**src/rtl/moore_seq_detector_param.sv**
```systemverilog
// Parametrised Moore serial-sequence detector with runtime pattern reload,
// bit-valid qualifier, overlap/non-overlap modes and a saturating match counter.
module moore_seq_detector_param #(
  parameter int             N       = 4,
  parameter logic [N-1:0]   PATTERN = 4'b1011,
  parameter bit             OVERLAP = 1'b1,
  parameter int             CNT_W   = 8
) (
  input  logic             clk,
  input  logic             rst,
  input  logic             en,
  input  logic             in,
  input  logic             pat_load,
  input  logic [N-1:0]     pat_in,
  input  logic             clr_count,
  output logic             out,
  output logic [CNT_W-1:0] match_count,
  output logic             count_sat
);

  // fill counts 0..N, so it needs room for the value N itself
  localparam int FW = $clog2(N + 1);
  localparam logic [FW-1:0] FILL_FULL = FW'(N);

  logic [N-1:0]     pat_q,  pat_d;
  logic [N-1:0]     hist_q, hist_d;
  logic [FW-1:0]    fill_q, fill_d;
  logic             match_q, match_d;
  logic [CNT_W-1:0] cnt_q,  cnt_d;
  logic             sat_q,  sat_d;

  logic [N-1:0]     hist_n;
  logic [FW-1:0]    fill_n;
  logic [CNT_W-1:0] cnt_inc;
  logic             hit;
  logic             acc_hit;

  assign hist_n  = {hist_q[N-2:0], in};
  assign fill_n  = (fill_q == FILL_FULL) ? fill_q : fill_q + FW'(1);
  assign hit     = (fill_n == FILL_FULL) && (hist_n == pat_q);
  // a hit only counts on an accepted bit; pat_load drops the bit
  assign acc_hit = en && !pat_load && hit;
  assign cnt_inc = cnt_q + CNT_W'(1);

  // next-state: pattern/history/fill/match, then the counter
  always_comb begin
    pat_d   = pat_q;
    hist_d  = hist_q;
    fill_d  = fill_q;
    match_d = 1'b0;
    cnt_d   = cnt_q;
    sat_d   = sat_q;

    if (pat_load) begin
      pat_d  = pat_in;
      hist_d = '0;
      fill_d = '0;
    end else if (en) begin
      hist_d  = hist_n;
      match_d = hit;
      // non-overlap restarts the history count so a new match needs N fresh bits
      fill_d  = (hit && !OVERLAP) ? '0 : fill_n;
    end

    // clear beats a coincident hit
    if (clr_count) begin
      cnt_d = '0;
      sat_d = 1'b0;
    end else if (acc_hit && !(&cnt_q)) begin
      cnt_d = cnt_inc;
      if (&cnt_inc) sat_d = 1'b1;
    end
  end

  // state registers with synchronous reset
  always_ff @(posedge clk) begin
    if (rst) begin
      pat_q   <= PATTERN;
      hist_q  <= '0;
      fill_q  <= '0;
      match_q <= 1'b0;
      cnt_q   <= '0;
      sat_q   <= 1'b0;
    end else begin
      pat_q   <= pat_d;
      hist_q  <= hist_d;
      fill_q  <= fill_d;
      match_q <= match_d;
      cnt_q   <= cnt_d;
      sat_q   <= sat_d;
    end
  end

  assign out         = match_q;
  assign match_count = cnt_q;
  assign count_sat   = sat_q;

endmodule

```
**config.mk**
```make
export PLATFORM = asap7
export DESIGN_NAME = moore_seq_detector_param
export DESIGN_NICKNAME = d
export VERILOG_FILES = /design/src/rtl/moore_seq_detector_param.sv
export SDC_FILE = /design/constraint.sdc
export NUM_CORES = 1
export LEC_CHECK = 0
export BUFFER_PORTS_ARGS = -buffer_cell BUFx2_ASAP7_75t_R
export CAP_MARGIN = 20
export CORE_ASPECT_RATIO = 0.5
export CORE_UTILIZATION = 25
export CORNER = WC
export DETAILED_ROUTE_END_ITERATION = 6
export GPL_TIMING_DRIVEN = 0
export PLACE_DENSITY = 0.43
export SYNTH_ARGS = -nofsm -noshare
export SYNTH_HDL_FRONTEND = slang
export SYNTH_SLANG_ARGS = --single-unit
```
**constraint.sdc**
```tcl
# times in ps, capacitances in fF
create_clock -name clk -period 380 [get_ports clk]
set_clock_uncertainty 10 [all_clocks]
set_input_delay 0 -clock clk [delete_from_list [all_inputs] [get_ports clk]]
set_output_delay 0 -clock clk [all_outputs]
set_load 1 [all_outputs]
```
==> flow_summary.yaml, run 1 <==
status:
  outcome: "finished with violations"
  violations: "negative setup slack"
pwr:
  ir_drop_mv: 1.869
  leakage_uw: 0.2596
  p_total_uw: 90.29
  power_density_nw_per_um2: 4530
place:
  dp_hpwl_um: 193
  gp_congestion: 0.4867
  dp_slack_ps: -28.95
  io_buffers: 18
die:
  io_pins: 20
  initial_core_util_pct: 25.62
  row_count: 20
  die_h_um: 7.507
  die_area_um2: 97.69
  core_area_um2: 59.19
  die_w_um: 13.01
final_layout:
  drive_gt1_share_pct: 49.40
  post-route-util_pct: 33.67
  layout_commonest_cell: "BUFx2"
  area_delta_synth_final_pct: 31.44
  diodes: 0
  nFillCells: 301
  finalNetCount: 179
  layout_common_cells: "51 x BUFx2, 20 x DFFHQNx1, 17 x INVx1, 10 x OR3x1, 10 x OA211x2"
sta:
  period_share_pct: 102.1
  setup_violations: 4
  relSlewSlack_pct: 68.49
  rsz0062_at_grt: "true"
  fmax_ghz: 2.579
  finalHoldViolCount: 0
  max_slew.worst_pin.slew_ps: 100.8
  finalCriticalPeriod_ps: 387.8
  fin_ws_ps: -7.815
  final-max-slew-violation-count: 0
  timing.hold.ws_ps: 1.935
drt:
  drc: 0
  firstDrtPassIters: 3
  drt-total-wl_um: 270
  wl_per_cell_um: 1.298
  ant_nets: 0
  vias: 1120
  drtIter0Drc: 36
  viasPerCell: 5.385
global_route:
  grt_pass1_wl_um: 441
  grt_max_degree: 13
  grt_pass1_vias: 1097
  overflow: 0
  grt_usage_pct: 3.508
synthesis:
  yosysWarnings: 1
  synth_area_um2: 15.16
  ys_ff_latch: 20
  synth_nets: 132
  syn_inst: 122
  yosysTopAreaCell: "DFFHQNx1"
  synth_area_leaders: "DFFHQNx1 38%, OA211x2 7.7%, BUFx2 5.8%, OR3x1 5.8%, NAND2x1 5.2%"
  synth_top_area_share_pct: 38.46
  syn_area_per_cell_um2: 0.1243
  netlist-cell-type-count: 21
  seq_area_frac_synth_pct: 38.46
worst_setup_path:
  worstSetupEndpointType: "register"
  critPathTopFamily: "simple AND/OR/NAND/NOR gates"
  timing.critical_path.slowest_stage_cell: "DFFHQNx1"
  worst-path-buf-inv: 1
  crit_arrival_ps: 437
  reg2reg_slack_ps: -8
  r2r_start: "pat_q[0]"
  path_cells: "XNOR2x2, OR3x1, AO211x2, BUFx6f, OR4x1, AOI21x1"
  max_stage_delay_ps: 89
  crit_path_max_fanout: 5
  crit_type: "reg -> reg"
  start_kind: "register"
  ff2ff_path_depth: 6
  r2r-end: "count_sat"
  cp.required_ps: 429
clock_network:
  clock-sinks: 20
  path_clk_slew_ps: 37
  cts.path.max_buffers: 2
  root_buffer: "BUFx4"
  cts_tree: "done"
  clkLatencyLatePin_ps: 76
  cts_buffers: 3
  cts_max_level: 1
hold_path:
  hold_depth: 4
  hold-path-endpoint: "pat_q[3]"
  hold_class: "in -> reg"
  min-delay-start: "pat_in[3]"
run:
  maxCapViolations: 0
cell families (layout without fill, tap and decap cells):
family / count (synthesis) / count (layout) / share of synthesized area [%]
buffers and inverters: 30 / 76 / 11.63
XOR/XNOR: 5 / 5 / 5.288
AO/OA/AOI/OAI: 26 / 26 / 19.23
AND/OR/NAND/NOR: 41 / 41 / 25.38
flip-flops: 20 / 20 / 38.46
metal layers:
layer | GRT usage (%) | routed length, um
M2 | 7.237 | 113
M3 | 6.915 | 130
M4 | 1.623 | 13
M5 | 1.421 | 13
M6 | 0 | 0
M7 | 0 | 0
report_power, final:
| part | switching (uW) | leakage [uW] | internal [uW] |
|---|---|---|---|
| clock | 16.5 | 0.00601 | 12.1 |
| sequential | 0.740 | 0.0535 | 49.9 |
| combinational | 4.19 | 0.200 | 6.68 |
synth_stat cells (all sizes together):
master,number
XNOR2,2
DFFHQN,20
NOR3,2
AND3,3
OR5,1
AOI21,2
XOR2,3
INV,17
OAI21,5
AO21,8
OA211,10
OR4,5
AND2,3
AO211,1
NOR2,4
NAND2,9
OR2,4
OR3,10
BUF,13
layout make-up:
cell class | count | area, um^2 | share of cell area, %
Multi-Input combinational cell | 72 | 7.567 | 37.97
Clock inverter | 1 | 0.07290 | 0.3658
Clock buffer | 3 | 0.3062 | 1.536
Tap cell | 40 | 1.166 | 5.852
Buffer | 9 | 0.7290 | 3.658
Inverter | 17 | 0.7436 | 3.731
Sequential cell | 20 | 5.832 | 29.26
Timing Repair Buffer | 46 | 3.514 | 17.63
per-stage QoR:
stage,cells,setup TNS [ps],instance area (um^2)
after global routing,208,-70.91,19.93
after floorplan,122,-19.78,15.16
after detailed placement,180,-135.2,17.64
after global placement,180,-125.6,17.64
final,208,-15.14,19.93
after CTS,202,-41.14,19.48
worst register-to-register path: stages (launching register included):
cell	delay (ps)
DFFHQNx1	89
XNOR2x2	59
OR3x1	49
AO211x2	52
BUFx6f	36
OR4x1	55
AOI21x1	21
sequential cells by signal, indices dropped and copies added, names as in the netlist:
signal,cells
hist_q,3
fill_q,3
out,1
count_sat,1
match_count,8
pat_q,4
repair_timing:
action,CTS,global route
hold buffers,17,1
cloned,0,1
setup buffers,5,4
setup endpoints to repair,9,5
pin swaps,3,2
hold endpoints to repair,14,1
gates resized for setup,0,1
worst max-delay path by stage:
stage	startpoint	to	cells after the start
after floorplan	hist_q[0]	count_sat	6
after global placement	hist_q[0]	count_sat	6
after detailed placement	hist_q[0]	count_sat	6
after CTS	pat_q[0]	count_sat	6
after global routing	pat_q[0]	count_sat	6
final	pat_q[0]	count_sat	6
Power figures use the tool's default switching activity.
==> run 2, diff against run 1 <==
Settings changed: CORE_ASPECT_RATIO 0.5 to unset, REMOVE_ABC_BUFFERS set to 1, TNS_END_PERCENT set to 30.
==> run 2 against run 1 <==
  * The flow now finishes without violations
  * Global-route usage rose by 0.12 points
  * Non-clock buffer count down 13
  * Hold slack better by 1.1 ps
  * Via count shrank 3.8%
  * Setup slack better by 8.7 ps
  * Critical path type unchanged
==> flow_summary.yaml, run 2 (same netlist as run 1, synthesis figures left out) <==
place:
  io_buffers: 19
  dp_slack_ps: -24.54
  dp_hpwl_um: 190.8
  gp_congestion: 0.4919
die:
  die_h_um: 9.787
  initial_core_util_pct: 25.97
  io_pins: 20
  die_area_um2: 95.79
  core_area_um2: 58.38
  die_w_um: 9.787
  row_count: 28
drt:
  drc: 0
  drtIter0Drc: 7
  drt-total-wl_um: 266
  firstDrtPassIters: 2
  ant_nets: 0
  viasPerCell: 5.133
  wl_per_cell_um: 1.267
  vias: 1078
worst_setup_path:
  crit_type: "reg -> reg"
  crit_arrival_ps: 447
  worstSetupEndpointType: "register"
  crit_path_max_fanout: 6
  start_kind: "register"
  cp.required_ps: 448
pwr:
  leakage_uw: 0.2295
  ir_drop_mv: 1.065
  power_density_nw_per_um2: 4330
clock_network:
  cts.path.max_buffers: 2
  cts_tree: "done"
  clkLatencyLatePin_ps: 70
  cts_buffers: 3
  path_clk_slew_ps: 55
  root_buffer: "BUFx2"
  cts_max_level: 1
  clock-sinks: 20
global_route:
  grt_usage_pct: 3.627
  grt_max_degree: 11
  grt_pass1_vias: 1103
  grt_pass1_wl_um: 460
  overflow: 0
sta:
  final-max-slew-violation-count: 0
  finalHoldViolCount: 0
  period_share_pct: 99.77
  setup_violations: 0
  relSlewSlack_pct: 61.84
  finalCriticalPeriod_ps: 379.1
  fin_ws_ps: 0.8644
  max_slew.worst_pin.slew_ps: 122.1
  fmax_ghz: 2.638
  tns_ps: 0
  rsz0062_at_grt: "true"
final_layout:
  diodes: 0
  area_delta_synth_final_pct: 26.64
  layout_commonest_cell: "BUFx2"
  finalNetCount: 166
  largest_reg_flops: 8
  drive_gt1_share_pct: 44.81
  layout_common_cells: "43 x BUFx2, 20 x DFFHQNx1, 17 x INVx1, 10 x OR3x1, 10 x OA211x2"
run:
  maxCapViolations: 0
hold_path:
  hold_class: "in -> reg"
status:
  outcome: "completed"
## run 2: cell count changes in the layout (fill, tap and decap cells not counted)
cell and change:
BUFx3 -1, INVx3 -1, BUFx2 -8, BUFx6f -1
BUFx4 -3
## run 2: critical path, cell delays in order, from the launching register on
cell and delay [ps]:
DFFHQNx1 116, OR4x1 51, NOR3x1 39, OR5x1 83, OA211x2 52, AO21x1 34
## run 2: layout make-up
type                    instances  area, um^2
fillers                       302       39.18
multi-input cells              72       7.567
repair buffers                 42       3.208
well taps                      56       1.633
flip-flops and latches         20       5.832
inverters                      17      0.7436
clock buffers                   3      0.2187
## run 2: metrics by stage
stage	hold slack [ps]	total power, uW	area, um^2	instances	util [%]
final	3.074	83.14	19.20	210	32.89
after global routing	0.4290	85.47	19.20	210	32.89
after CTS	2.269	82.79	18.85	206	32.29
after detailed placement	38.73	60.80	17.16	184	29.40
after global placement	37.99	60.67	17.16	184	29.40
after floorplan	-15.16	58.27	14.14	109	-
## run 2: path summary, 6_finish.rpt
check / start / to / slack [ps] / cells after the start
worst max-delay path: match_count[2] / match_count[4] / 0.9 / 5
worst max register to register: match_count[2] / match_count[4] / 0.9 / 5
worst min-delay path: rst / out / 3 / 4
worst min register to register: count_sat / count_sat / 68 / 1
## run 2: power breakdown
group	switching, uW	internal [uW]	leakage, uW	total, uW
Clock	15.3	6.42	0.00283	21.7
Sequential	0.754	49.7	0.0535	50.5
Combinational	4.22	6.51	0.173	10.9
## run 2: repair_timing
action,4_1_cts,5_1_grt
setup buffers,3,2
endpoints found under the setup margin,9,8
hold endpoints to repair,15,2
resized for setup,0,1
hold buffers,16,2
cloned,0,0
pin swaps,3,7
## run 2: layer usage
metal	vias up	wire, um	track usage, %
M6	0	0	0
M3	28	125	7.019
M5	0	7	0.9607
M7	-	0	0
M2	575	117	7.689
M4	10	16	2.011
M1	465	-	-
==> run 3, diff against run 2 <==
Settings changed: ABC_AREA set to 1.
==> run 3 against run 2 <==
  * Global-route usage up 0.35 points
  * Clock power down 2%
  * Power up 7.6%
  * Combinational power up 56%
  * Design area up 25%
  * Core utilization up 0.31 points
  * Highest routed layer unchanged
  * Hold slack better by 0.76 ps
  * Area after synthesis up 24%
  * Critical endpoint is now match_count[6]
  * First-iteration DRC count up 86%
==> flow_summary.yaml, run 3 <==
run:
  maxCapViolations: 0
final_layout:
  instances_no_fill: 252
  stdcell_area_um2: 24.01
  area_delta_synth_final_pct: 27.28
  layout_commonest_cell: "BUFx2"
  largest_reg_flops: 8
  drive_gt1_share_pct: 47.89
  post-route-util_pct: 33.21
  finalNetCount: 202
  diodes: 0
  layout_common_cells: "53 x BUFx2, 20 x INVx1, 20 x DFFHQNx1, 17 x OAI21x1"
clock_network:
  cts_buffers: 3
  root_buffer: "BUFx2"
  clkLatencyLatePin_ps: 69
  clock-sinks: 20
  cts_max_level: 1
  cts.path.max_buffers: 2
  path_clk_slew_ps: 53
  post_cts_resized: 0
  cts_tree: "done"
worst_setup_path:
  crit_arrival_ps: 408
  start_kind: "register"
  reg2reg_slack_ps: 10
  worstSetupEndpointType: "register"
  crit_path_max_fanout: 7
  r2r_start: "pat_q[0]"
  cp.required_ps: 417
  crit_type: "reg -> reg"
  r2r-end: "match_count[6]"
  ff2ff_path_depth: 6
global_route:
  grt_pass1_wl_um: 576
  overflow: 0
  grt_max_degree: 11
  grt_pass1_vias: 1357
  grt_usage_pct: 3.982
drt:
  vias: 1309
  viasPerCell: 5.194
  firstDrtPassIters: 2
  top_layer: "M5"
  drt-total-wl_um: 327
  wl_m2_um: 133
  drtIter0Drc: 13
  dr_wl_m4_um: 14
  drc: 0
  ant_nets: 0
  wl_per_cell_um: 1.298
  wl_m3_um: 164
hold_path:
  hold_class: "in -> reg"
  hold_depth: 4
  min-delay-start: "clr_count"
  hold-path-endpoint: "match_count[2]"
place:
  placedCellCount: 218
  dp_slack_ps: -6.037
  dp_hpwl_um: 253.7
  placed_cell_area_um2: 21.53
  gp_congestion: 0.4970
  io_buffers: 19
synthesis:
  ys.flop_type: "DFFHQNx1"
  synth_area_leaders: "DFFHQNx1 31%, OAI21x1 11%, AOI21x1 7.4%, OA21x2 6.5%, XOR2x2 6.0%"
  synth_top_area_share_pct: 30.91
  synthTopCellsByCount: "20 x DFFHQNx1, 20 x INVx1, 17 x OAI21x1"
  netlist-cell-type-count: 30
  syn_inst: 142
  syn_area_per_cell_um2: 0.1329
  ys_ff_latch: 20
  yosysTopAreaCell: "DFFHQNx1"
  async_flop_share_pct: 0
  synth_area_um2: 18.87
  yosysWarnings: 1
  seq_area_frac_synth_pct: 30.91
sta:
  period_share_pct: 97.47
  max_slew.worst_pin.slew_ps: 117.8
  fin_ws_ps: 9.623
  finalHoldViolCount: 0
  relSlewSlack_pct: 63.17
  finalCriticalPeriod_ps: 370.4
  rsz0062_at_grt: "true"
  final-max-slew-violation-count: 0
  setup_violations: 0
  fmax_ghz: 2.700
pwr:
  ir_drop_mv: 0.9339
  power_density_nw_per_um2: 3724
  leakage_uw: 0.2781
die:
  die_w_um: 10.69
  row_count: 31
  core_area_um2: 72.32
  die_h_um: 10.69
  die_area_um2: 114.2
  initial_core_util_pct: 26.09
  io_pins: 20
status:
  outcome: "completed"
run 3: through the flow:
stage	hold slack, ps	TNS [ps]	power (uW)
floorplan	-15.88	0	62.97
global placement	28.98	-4.767	66.32
detailed placement	30.39	-6.037	66.44
CTS	0.7558	0	90.60
global route	2.075	-7.996	93.02
finish	3.839	0	89.43
run 3: repair_timing:
item / in CTS / in global routing
endpoints found under the hold margin: 20 / 0
pin swaps: 1 / 0
endpoints found under the setup margin: 7 / 7
setup buffers: 5 / 3
hold buffers: 23 / 0
run 3: cell type report:
cell class                      instances  area, um^2
Fill cell                             364       48.30
Tap cell                               62       1.808
Multi-Input combinational cell         94       11.45
Timing Repair Buffer                   50       3.645
Clock buffer                            3      0.2187
Sequential cell                        20       5.832
Inverter                               23       1.064
run 3: critical path, stage by stage, from the launching register on:
cell      delay (ps)
DFFHQNx1         105
XNOR2x2           54
NOR2x1            24
NAND2x2           42
NOR3x2            46
OR2x2             49
AOI21x1           17
run 3: worst max path at each step:
stage / from / cells after the start / to
finish: pat_q[0] / 6 / match_count[6]
global route: hist_q[0] / 6 / match_count[6]
CTS: match_count[0] / 6 / match_count[4]
global placement: pat_q[1] / 6 / match_count[6]
floorplan: pat_q[1] / 6 / match_count[6]
detailed placement: pat_q[1] / 6 / match_count[6]
run 3: logic make-up after synthesis:
family | after synthesis | synth area share (%)
compound gates | 45 | 27.05
simple gates | 35 | 21.48
buf+inv | 28 | 8.423
flops | 20 | 30.91
xor+xnor | 14 | 12.13
run 3: power by group:
part / switching, uW / internal, uW / total [uW] / leakage (uW)
clock: 14.8 / 6.41 / 21.2 / 0.00283
combinational: 7.72 / 9.08 / 17.0 / 0.222
sequential: 1.35 / 49.8 / 51.2 / 0.0534
total: 23.9 / 65.3 / 89.4 / 0.278
run 3: metal layers:
metal / vias up / GRT usage (%)
M7: - / 0
M6: 0 / 0
M5: 0 / 1.163
M4: 15 / 1.551
M3: 37 / 8.541
M2: 705 / 7.992
M1: 552 / -
